[src/rtl/hazard_fwd_unit_pkg.sv]
// ============================================================================
// Module  : hazard_fwd_unit_pkg
// Brief   : Shared pipeline constants, shadow-entry type and match helper.
// Revision: 1.0 - initial release
// ============================================================================
`default_nettype none

package hazard_fwd_unit_pkg;

    localparam logic [1:0] FWD_RF  = 2'b00;
    localparam logic [1:0] FWD_EX  = 2'b01;
    localparam logic [1:0] FWD_MEM = 2'b10;
    localparam logic [1:0] FWD_WB  = 2'b11;

    localparam logic [3:0] PC_REG  = 4'd15;

    localparam int unsigned STAGES = 3;
    localparam int unsigned STAT_W = 16;

    typedef struct packed {
        logic       valid;
        logic       rf_en;
        logic       load;
        logic [3:0] dest;
    } shadow_entry_t;

    // True when a producing entry supplies the value an operand reads.
    function automatic logic entry_match(input shadow_entry_t e,
                                         input logic          used,
                                         input logic [3:0]    src);
        return used && e.valid && e.rf_en && (e.dest == src) && (src != PC_REG);
    endfunction

endpackage

`default_nettype wire

[src/rtl/hazard_fwd_unit_shadow_stage.sv]
// ============================================================================
// Module  : hazard_shadow_stage
// Brief   : One shadow pipeline entry {valid, rf_en, load, dest} with clear.
// Revision: 1.0 - initial release
// ============================================================================
`default_nettype none

module hazard_shadow_stage
    import hazard_fwd_unit_pkg::*;
(
    input  logic          clk,
    input  logic          reset,
    input  logic          clear,
    input  shadow_entry_t d,
    output shadow_entry_t q
);

    shadow_entry_t r_entry;

    always_ff @(posedge clk or posedge reset) begin
        if (reset) begin
            r_entry <= '0;
        end else if (clear) begin
            r_entry <= '0;
        end else begin
            r_entry <= d;
        end
    end

    assign q = r_entry;

endmodule

`default_nettype wire

[src/rtl/hazard_fwd_unit.sv]
// ============================================================================
// Module  : hazard_fwd_unit
// Brief   : Load-use stall, branch flush and operand forwarding control.
//           Optional stall/flush statistics counters under HAZARD_STATS_EN.
// Revision: 1.0 - initial release
// ============================================================================
`default_nettype none

module hazard_fwd_unit
    import hazard_fwd_unit_pkg::*;
(
    input  logic       clk,
    input  logic       reset,
    input  logic [3:0] id_ra,
    input  logic [3:0] id_rb,
    input  logic [3:0] id_rd,
    input  logic       id_ra_used,
    input  logic       id_rb_used,
    input  logic       id_rd_used,
    input  logic       id_valid,
    input  logic       id_rf_en,
    input  logic       id_load,
    input  logic [3:0] id_dest,
    input  logic       ex_branch_taken,
    output logic       pc_load_enable,
    output logic       if_id_load_enable,
    output logic       if_id_flush,
    output logic       id_exe_bubble,
    output logic [1:0] fwd_sel_a,
    output logic [1:0] fwd_sel_b,
    output logic [1:0] fwd_sel_d
`ifdef HAZARD_STATS_EN
    ,
    output logic [STAT_W-1:0] stall_count,
    output logic [STAT_W-1:0] flush_count
`endif
);

    shadow_entry_t w_stage_d [STAGES];
    shadow_entry_t w_stage_q [STAGES];
    logic          w_clear   [STAGES];

    logic w_load_use;
    logic w_stall;
    logic w_flush;

    assign w_stage_d[0] = '{valid: id_valid, rf_en: id_rf_en,
                            load: id_load, dest: id_dest};
    assign w_clear[0]   = id_exe_bubble;

    // Index 0 is EX, 1 is MEM, 2 is WB; the bubble only squashes entry into EX.
    genvar g;
    generate
        for (g = 0; g < STAGES; g++) begin : g_stage
            if (g > 0) begin : g_chain
                assign w_stage_d[g] = w_stage_q[g-1];
                assign w_clear[g]   = 1'b0;
            end
            hazard_shadow_stage u_stage (
                .clk   (clk),
                .reset (reset),
                .clear (w_clear[g]),
                .d     (w_stage_d[g]),
                .q     (w_stage_q[g])
            );
        end
    endgenerate

    function automatic logic [1:0] fwd_pick(input logic       used,
                                            input logic [3:0] src);
        logic [1:0] sel;
        sel = FWD_RF;
        if (entry_match(w_stage_q[2], used, src)) sel = FWD_WB;
        if (entry_match(w_stage_q[1], used, src)) sel = FWD_MEM;
        if (entry_match(w_stage_q[0], used, src)) sel = FWD_EX;
        return sel;
    endfunction

    always_comb begin
        fwd_sel_a = FWD_RF;
        fwd_sel_b = FWD_RF;
        fwd_sel_d = FWD_RF;
        if (id_valid && !reset) begin
            fwd_sel_a = fwd_pick(id_ra_used, id_ra);
            fwd_sel_b = fwd_pick(id_rb_used, id_rb);
            fwd_sel_d = fwd_pick(id_rd_used, id_rd);
        end
    end

    assign w_load_use = id_valid && w_stage_q[0].valid && w_stage_q[0].load &&
                        (entry_match(w_stage_q[0], id_ra_used, id_ra) ||
                         entry_match(w_stage_q[0], id_rb_used, id_rb) ||
                         entry_match(w_stage_q[0], id_rd_used, id_rd));

    // A taken branch squashes the dependent instruction, so it never stalls.
    assign w_stall = w_load_use && !ex_branch_taken && !reset;
    assign w_flush = ex_branch_taken && !reset;

    assign pc_load_enable    = !w_stall;
    assign if_id_load_enable = !w_stall;
    assign if_id_flush       = w_flush;
    assign id_exe_bubble     = w_stall || w_flush;

`ifdef HAZARD_STATS_EN
    logic [STAT_W-1:0] r_stall_count;
    logic [STAT_W-1:0] r_flush_count;

    always_ff @(posedge clk or posedge reset) begin
        if (reset) begin
            r_stall_count <= '0;
            r_flush_count <= '0;
        end else begin
            if (w_stall && (r_stall_count != {STAT_W{1'b1}})) begin
                r_stall_count <= r_stall_count + 1'b1;
            end
            if (w_flush && (r_flush_count != {STAT_W{1'b1}})) begin
                r_flush_count <= r_flush_count + 1'b1;
            end
        end
    end

    assign stall_count = r_stall_count;
    assign flush_count = r_flush_count;
`endif

endmodule

`default_nettype wire

[config.mk]
export PLATFORM = ihp-sg13g2
export DESIGN_NAME = hazard_fwd_unit
export DESIGN_NICKNAME = d
export VERILOG_FILES = /design/src/rtl/hazard_fwd_unit_pkg.sv /design/src/rtl/hazard_fwd_unit_shadow_stage.sv /design/src/rtl/hazard_fwd_unit.sv
export SDC_FILE = /design/constraint.sdc
export NUM_CORES = 1
export LEC_CHECK = 0
export ABC_AREA = 1
export BUFFER_PORTS_ARGS = -buffer_cell sg13g2_buf_2
export CORE_MARGIN = 20
export CORE_UTILIZATION = 50
export DETAILED_ROUTE_END_ITERATION = 7
export PLACE_DENSITY = 0.83
export SLEW_MARGIN = 25
export SYNTH_ARGS = -nofsm -noshare
export SYNTH_HDL_FRONTEND = slang
export SYNTH_SLANG_ARGS = --single-unit
[constraint.sdc]
create_clock -name clk -period 1.4 [get_ports clk]
set_clock_uncertainty 0.15 [all_clocks]
set_input_delay 0.14 -clock clk [delete_from_list [all_inputs] [get_ports clk]]
set_output_delay 0.14 -clock clk [all_outputs]
set_load 0.01 [all_outputs]
==> flow_summary.ini, run 1 <==
[synth]
yosysSeqAreaShare = 0.412
synth_top_area_frac = 0.412
yosys-top-cells-area = dfrbpq_1 (41%), xnor2_1 (12%), nand2_1 (8.7%)
yosys_warnings = 1
mappedNetlistNets = 184
ys_types = 21
avgSynthCellArea_sq_um = 14.2
synth_area_sq_um = 2260
synth_seq_cells = 19
syn_inst = 159
post-synth-top-area-cell = dfrbpq_1

[timing]
max_slew_margin = 0.930
drv_fanout = 0
period_share = 0.991
slew_violations = 0
fmax_mhz = 721
min_period_ns = 1.39
rsz0062_at_grt = yes
finalSetupViolCount = 0
tightest_slew_ns = 0.175
hold_viol_final = 0

[drt]
vias = 1237
wl_metal4_um = 299
wirelength_metal2_mm = 2.99
wl_per_cell_um = 23.5
drc = 0
drtAntennaViolNets = 0
drt-initial-drc-count = 68
drt_wl_total_mm = 5.20
wl_metal3_mm = 1.92
vias_per_cell = 5.60
firstDrtPassIters = 4

[cells_and_area]
final_cells = 221
syn2layout_area_growth_pct = 30.1
drive_above_1_share = 0.357
fin_nets = 247
largest_reg_flops = 19
n_antenna_cell = 0

[critical_path]
cp-start-kind = register
reg2reg_depth = 11
cp_max_fo = 5
crit_required_ns = 1.11
critical_path_class = register to primary output
cp.arrival_ns = 1.10
end_kind = primary output

[global_route]
gr-total-overflow = 0
track_usage = 0.0619
grt_start_max_net_pins = 9
grt_pass1_vias = 1170
antenna_found_initial = 0
grt_first_pass_wirelength_mm = 7.54

[floorplanning]
pin_count = 35
die-height_um = 107
row_count = 17
initial_core_util = 0.526
coreArea_sq_um = 4290
die_x_um = 107
tapCellCount = 0
die-area_sq_um = 11500

[placed_design]
dp_hpwl_mm = 3.85
numPortBuffers = 34
gp_congestion = 0.520
dp_cells = 196

[power_and_ir_drop]
switchingPower_uw = 234
p_total_mw = 1.17
power.share.clock = 0.166
vdd_drop_max_v = 0.00531
p_sw_frac = 0.201
power.density_nw_per_um2 = 397
p_seq_frac = 0.679
leakage_nw = 104
p_comb_frac = 0.155
internal-power_uw = 933

[clock_network]
clockRootBuffer = buf_2
cts_buffers = 5
clk_path_buf_depth = 2
clkTransAtPathRegs_ns = 0.06
cts.htree.levels = 2
insertion_delay_ns = 0.20
cts_tree = built
clock_sinks = 19

[status]
status = completed

[flow_run]
max-cap-violations = 0

[worst_hold_path]
min_path_type = register to register
whs_path_depth = 0
-- final timing paths --
| check | startpoint | to | slack, ns |
|---|---|---|---|
| hold reg to reg | g_stage[1].u_stage.q[5]$_DFF_PP0_ | g_stage[2].u_stage.q[5]$_DFF_PP0_ | 0.07 |
| max in group asynchronous | reset | g_stage[1].u_stage.q[3]$_DFF_PP0_ | 0.53 |
| setup reg to reg | g_stage[0].u_stage.q[6]$_DFF_PP0_ | g_stage[0].u_stage.q[2]$_DFF_PP0_ | 0.11 |
| min in group asynchronous | reset | g_stage[1].u_stage.q[5]$_DFF_PP0_ | 0.11 |
| setup / recovery | g_stage[0].u_stage.q[6]$_DFF_PP0_ | id_exe_bubble | 0.01 |
| hold / removal | g_stage[1].u_stage.q[5]$_DFF_PP0_ | g_stage[2].u_stage.q[5]$_DFF_PP0_ | 0.07 |
-- repair_timing --
item | 4_1_cts | 5_1_grt
resized for setup | 8 | 21
endpoints found under the hold margin | 7 | 0
setup buffers | 0 | 12
hold buffers | 7 | 0
setup endpoints to repair | 2 | 9
pin swaps | 1 | 6
-- Yosys cell counts --
master and instances:
nand4_1 5, dfrbpq_1 19, xor2_1 12, nor2b_1 12, xnor2_1 18, nor2_2 2, inv_2 1, nand3b_1 1
a22oi_1 1, nor4_1 1, nand2_1 27, buf_1 1, a21oi_1 3, nand3_1 5, nand2_2 7, nor2_1 18
nand2b_1 3, inv_1 17, nor3_1 4, and2_1 1, nor3_2 1
-- power groups by stage --
stage,logic [mW],registers [mW],clock network (mW)
floorplan,0.0942,0.782,0
global placement,0.148,0.791,0
finish,0.180,0.793,0.194
CTS,0.166,0.786,0.193
detailed placement,0.152,0.792,0
global route,0.196,0.793,0.219
-- stage by stage --
| step | worst slack (ns) | hold slack (ns) | utilization | setup TNS, ns | area (sq um) |
|---|---|---|---|---|---|
| final | 0.0132 | 0.0724 | 0.685 | 0 | 2940 |
| after floorplan | 0.122 | 0.0431 | - | 0 | 2260 |
| after global placement | 0.189 | 0.0455 | 0.603 | 0 | 2590 |
| after CTS | -0.0110 | 0.0719 | 0.646 | -0.0110 | 2770 |
| after global routing | -0.0682 | 0.0862 | 0.685 | -0.142 | 2940 |
| after detailed placement | 0.182 | 0.0468 | 0.603 | 0 | 2590 |
-- final cells by class --
class                      count  area [sq um]
timing repair buffer          57           541
sequential                    19           956
multi-input combinational    121          1290
clock buffer                   5          45.4
inverter                      18          99.8
clock inverter                 1          5.44
fill                         204          1350
-- placed cells by master (no fill, tap or decap) --
master / count
nand2b_1: 3
nor3_1: 1
nor2_2: 7
inv_2: 1
a21oi_1: 2
dfrbpq_1: 5
nand2_1: 23
dfrbpq_2: 14
nand4_1: 5
a21oi_2: 1
and2_1: 1
inv_1: 18
buf_2: 40
nand3_1: 5
nor3_2: 4
nor2b_1: 12
xnor2_1: 18
nor4_2: 1
nand3b_1: 1
dlygate4sd3_1: 7
nand2_2: 11
nor2_1: 13
buf_1: 15
xor2_1: 12
a22oi_1: 1
-- critical path, stage by stage (launching register included) --
cell and delay [ns]:
dfrbpq_2 0.21, nand2_2 0.08, nor2_2 0.07, nand2_2 0.07
nor2_2 0.09, nand2_2 0.08, nand3_1 0.07, nand2_2 0.07
nand2_2 0.06, buf_2 0.09
-- cells by family (layout without fill, tap and decap cells) --
logic type	after synthesis	after routing	synth area share
xor gates and xnor gates	30	30	0.193
buffers and inverters	19	81	0.0474
and+or+nand+nor	87	87	0.330
AOI/OAI and AO/OA	4	4	0.0169
DFF	19	19	0.412
-- metal layers --
layer / track usage / up-vias / share of wire
Metal1: - / 633 / -
Metal2: 0.173 / 551 / 0.57
Metal3: 0.0862 / 53 / 0.37
Metal4: 0 / 0 / 0.057
Metal5: 0 / - / 0
No activity file was read; power rests on OpenSTA's default activity.
==> inputs of run 2 (changes only) <==
PLACE_DENSITY = 0.81   (was 0.83)
SYNTH_HIERARCHICAL = 1   (was not set)
==> run 2 against run 1 <==
  * Combinational power about the same
  * Die area increased by 8.4%
  * Flip-flop and latch count unchanged
  * Via count decreased by 4.0%
  * Cell area increased by 8.4%
  * Final cell count increased by 13%
  * Worst setup slack improved by 0.051 ns
  * Wire length decreased by 5.7%
  * Critical endpoint is now fwd_sel_b[1]
  * First-iteration DRC count decreased by 28%
  * Sequential share of layout area decreased by 2.8 points
  * Largest cell class unchanged
  * Sequential power decreased by 0.6%
  * Synthesized area increased by 14%
==> flow_summary.ini, run 2 <==
[status]
status = completed

[cells_and_area]
final_cells = 250
largest_reg_flops = 19
syn2layout_area_growth_pct = 24.3
n_antenna_cell = 0
layout_commonest_cell = buf_2
fin_nets = 276
drive_above_1_share = 0.368
final_area_sq_um = 3180
final_cell_mix = buf_2 (36), inv_1 (33), nor2_2 (27), nand2_1 (24), xnor2_1 (21)

[floorplanning]
pin_count = 35
die_x_um = 112
coreArea_sq_um = 4830
die-height_um = 112
initial_core_util = 0.530
row_count = 18
die-area_sq_um = 12500
tapCellCount = 0

[clock_network]
clkTransAtPathRegs_ns = 0.04
clk_path_buf_depth = 2
clock_sinks = 19
cts_tree = built
clockRootBuffer = buf_4
insertion_delay_ns = 0.18
cts_buffers = 5
cts.htree.levels = 2

[power_and_ir_drop]
p_seq_frac = 0.652
switchingPower_uw = 222
leakage_nw = 119
vdd_drop_max_v = 0.00218
internal-power_uw = 987
p_sw_frac = 0.184
power.share.clock = 0.202
p_comb_frac = 0.146
power.density_nw_per_um2 = 380

[drt]
drc = 0
drt_wl_total_mm = 4.91
wl_metal3_mm = 1.98
vias_per_cell = 4.75
drt-initial-drc-count = 49
drtAntennaViolNets = 0
wl_per_cell_um = 19.6
vias = 1187
wirelength_metal2_mm = 2.83
firstDrtPassIters = 4
wl_metal4_um = 107

[synth]
avgSynthCellArea_sq_um = 13.5
yosys_warnings = 6
synth_area_sq_um = 2560
syn_inst = 190

[global_route]
antenna_found_initial = 0
grt_start_max_net_pins = 8
grt_first_pass_wirelength_mm = 7.75
track_usage = 0.0574
grt_pass1_vias = 1238
gr-total-overflow = 0

[timing]
fmax_mhz = 748
hold_viol_final = 0
setup_tns_ns = 0
drv_fanout = 0
layout_setup_ws_ns = 0.0637
tightest_slew_ns = 0.180
max_slew_margin = 0.928
slew_violations = 0
min_period_ns = 1.34
finalSetupViolCount = 0
period_share = 0.954
rsz0062_at_grt = yes

[placed_design]
pre_cts_slack_ns = 0.151
dp_hpwl_mm = 4.13
gp_congestion = 0.521
numPortBuffers = 34
dpl_cell_area_sq_um = 2960
dp_cells = 236

[critical_path]
end_kind = primary output
cp_max_fo = 4
crit_required_ns = 1.11
cp.arrival_ns = 1.05
cp-start-kind = primary input
critical_path_class = primary input to primary output

[worst_hold_path]
min_path_type = primary input to register

[flow_run]
max-cap-violations = 0
==> run 2: path summary, 6_finish.rpt <==
path / start / end / slack (ns) / depth (start not counted)
setup / recovery: id_valid / fwd_sel_b[1] / 0.06 / 8
hold / removal: ex_branch_taken / g_stage[0].u_stage/q[4]$_DFF_PP0_ / 0.07 / 4
setup reg to reg: g_stage[0].u_stage/q[1]$_DFF_PP0_ / g_stage[0].u_stage/q[1]$_DFF_PP0_ / 0.22 / 8
hold reg to reg: g_stage[1].u_stage/q[6]$_DFF_PP0_ / g_stage[2].u_stage/q[6]$_DFF_PP0_ / 0.13 / 2
max in group asynchronous: reset / g_stage[0].u_stage/q[4]$_DFF_PP0_ / 0.90 / 2
min in group asynchronous: reset / g_stage[1].u_stage/q[2]$_DFF_PP0_ / 0.16 / 2
==> run 2: layout make-up <==
class | count | area, sq um
clock inverter | 1 | 5.44
inverter | 33 | 181
sequential | 19 | 949
multi-input combinational | 136 | 1440
timing repair buffer | 44 | 448
fill | 259 | 1650
clock buffer | 5 | 72.6
tie | 12 | 87.1
==> run 2: critical path: stages <==
cell and delay [ns]:
dlygate4sd3_1 0.35, buf_2 0.08, nand2_1 0.07, buf_2 0.10
inv_1 0.06, nand2_1 0.09, a21oi_2 0.07, buf_2 0.09
==> run 2: through the flow <==
step / util / total power, mW / hold WS [ns]
2_1_floorplan: - / 0.887 / 0.0770
3_3_place_gp: 0.612 / 0.948 / 0.119
3_5_place_dp: 0.612 / 0.952 / 0.122
4_1_cts: 0.652 / 1.21 / 0.0698
5_1_grt: 0.659 / 1.27 / 0.0816
6_report: 0.659 / 1.21 / 0.0727
==> run 2: repair_timing <==
item,CTS,global route
setup endpoints to repair,0,5
endpoints found under the hold margin,7,0
setup buffers,0,1
hold buffers,7,0
resized for setup,0,12
==> run 2: power groups by stage <==
| stage | clock network, mW | registers (mW) | logic [mW] |
|---|---|---|---|
| 2_1_floorplan | 0 | 0.782 | 0.106 |
| 3_3_place_gp | 0 | 0.788 | 0.160 |
| 3_5_place_dp | 0 | 0.789 | 0.163 |
| 4_1_cts | 0.250 | 0.782 | 0.175 |
| 5_1_grt | 0.281 | 0.790 | 0.195 |
| 6_report | 0.244 | 0.788 | 0.177 |
==> run 2: metal layers <==
layer / vias up / global-route usage / part of all wire
Metal5: - / 0 / 0
Metal4: 0 / 0 / 0.022
Metal3: 19 / 0.0844 / 0.40
Metal1: 689 / - / -
Metal2: 479 / 0.155 / 0.58
==> inputs of run 3 (changes only) <==
BUFFER_PORTS_ARGS = -buffer_cell sg13g2_buf_1   (was -buffer_cell sg13g2_buf_2)
==> run 3 against run 2 <==
  * Flip-flop and latch count stayed put
  * Critical path depth down 1
  * Hold slack improved by 0.054 ns
  * Clock-buffer cell count is the same
  * Largest cell class unchanged
  * Cell area shrank 1.5%
  * Highest routed layer unchanged
  * Final cell count grew 0.40%
  * Wire length fell by 2.9%
==> flow_summary.ini, run 3 (same netlist as run 2, synthesis figures left out) <==
[cells_and_area]
fillers = 257
layout_commonest_cell = buf_1
final_cell_mix = buf_1 (35), inv_1 (33), nor2_2 (27), nand2_1 (24), xnor2_1 (21)
n_antenna_cell = 0
syn2layout_area_growth_pct = 22.4
multi_input_area_sq_um = 1440
largest_reg_flops = 19
regArea_sq_um = 943
final_cells = 251
utilization = 0.649
drive_above_1_share = 0.219
fin_nets = 277

[drt]
vias_per_cell = 4.77
drt_wl_total_mm = 4.77
vias = 1197
drc = 0
drt-initial-drc-count = 39
wl_per_cell_um = 19.0
wl_metal3_mm = 2.04
wl_metal4_um = 85
wirelength_metal2_mm = 2.64
drtAntennaViolNets = 0
firstDrtPassIters = 4

[global_route]
grt_first_pass_wirelength_mm = 7.68
grtUsagemetal4 = 0
antenna_found_initial = 0
grt_start_max_net_pins = 8
gr-total-overflow = 0
grt_pass1_vias = 1256
grt.metal2_usage = 0.154
grtUsagemetal3 = 0.0841
track_usage = 0.0572
top_usage_layer = Metal2

[critical_path]
end_kind = primary output
crit_path_max_incr_delay_ns = 0.22
path_cells = xor2_1 -> nor2_2 -> nand3_1 -> nand3_1 -> nand2_2 -> nand2_2 -> buf_8
reg2reg_depth = 8
startpoint = g_stage[0].u_stage/q[1]$_DFF_PP0_
critical_path_class = register to primary output
rr_startpoint = g_stage[0].u_stage/q[1]$_DFF_PP0_
crit_required_ns = 1.11
cp_slowest_cell = dfrbpq_2
cp-start-kind = register
cp_max_fo = 4
cp.arrival_ns = 1.01

[placed_design]
gp_congestion = 0.527
dp_cells = 236
numPortBuffers = 34
dp_hpwl_mm = 3.92

[timing]
whs_ns = 0.127
slew_violations = 0
tightest_slew_ns = 0.173
max_slew_margin = 0.931
rsz0062_at_grt = no
period_share = 0.930
setup_tns_ns = 0
finalSetupViolCount = 0
min_period_ns = 1.30
fmax_mhz = 768
drv_fanout = 0
hold_viol_final = 0

[floorplanning]
coreArea_sq_um = 4830
row_count = 18
die-height_um = 112
die-area_sq_um = 12500
tapCellCount = 0
initial_core_util = 0.530
die_x_um = 112
pin_count = 35

[clock_network]
clock_sinks = 19
cts_buffers = 5
clkTransAtPathRegs_ns = 0.04
clk_path_buf_depth = 2
cts.htree.levels = 2
insertion_delay_ns = 0.18
clockRootBuffer = buf_4
cts_tree = built

[worst_hold_path]
min_path_type = register to register
hp-start = g_stage[1].u_stage/q[5]$_DFF_PP0_
whs_path_depth = 2

[power_and_ir_drop]
leakage_nw = 122
power.density_nw_per_um2 = 383
vdd_drop_max_v = 0.00619
p_total_mw = 1.20

[status]
status = completed

[flow_run]
max-cap-violations = 0
==> run 3: cell types whose count changed in the layout (fill, tap and decap cells not counted), sizes merged <==
cell / before / now
buf: 42 / 43
==> run 3: path summary, 6_finish.rpt <==
path	endpoint	slack [ns]
setup / recovery	id_exe_bubble	0.1
hold reg to reg	g_stage[2].u_stage/q[5]$_DFF_PP0_	0.13
max in group asynchronous	g_stage[0].u_stage/q[2]$_DFF_PP0_	0.88
min in group asynchronous	g_stage[1].u_stage/q[2]$_DFF_PP0_	0.17
hold / removal	g_stage[2].u_stage/q[5]$_DFF_PP0_	0.13
setup reg to reg	g_stage[0].u_stage/q[3]$_DFF_PP0_	0.19
==> run 3: worst max-delay path: cells and delay by family (launching register included) <==
family	cells	cell delay [ns]
XOR/XNOR	1	0.12
AND/OR/NAND/NOR	5	0.41
flip-flops	1	0.22
buffers and inverters	1	0.08
==> run 3: what timing repair did <==
| item | 4_1_cts | 5_1_grt |
|---|---|---|
| hold buffers | 7 | 0 |
| setup buffers | 0 | 2 |
| gates resized for setup | 0 | 9 |
| endpoints found under the setup margin | 0 | 5 |
| endpoints found under the hold margin | 7 | 0 |
==> run 3: cell type report <==
type | count | area share
tie cells | 12 | 0.0278
flip-flops and latches | 19 | 0.301
multi-input cells | 136 | 0.458
clock inverters | 1 | 0.00174
inverters | 33 | 0.0579
clock buffers | 5 | 0.0231
repair buffers | 45 | 0.131
==> run 3: stage by stage <==
step	cell area [sq um]	setup slack, ns
6_report	3140	0.0983
3_5_place_dp	2900	0.127
2_1_floorplan	2640	0.303
4_1_cts	3090	0.0135
3_3_place_gp	2900	0.160
5_1_grt	3140	0.0000937
==> run 3: report_power, final <==
part           switching [mW]  internal, mW
clock network           0.112         0.133
logic                  0.0871        0.0811
registers              0.0221         0.765
==> run 3: metal layers <==
layer / part of all wire / vias to the layer above
Metal1: - / 693
Metal5: 0 / -
Metal2: 0.55 / 490
Metal4: 0.018 / 0
Metal3: 0.43 / 14
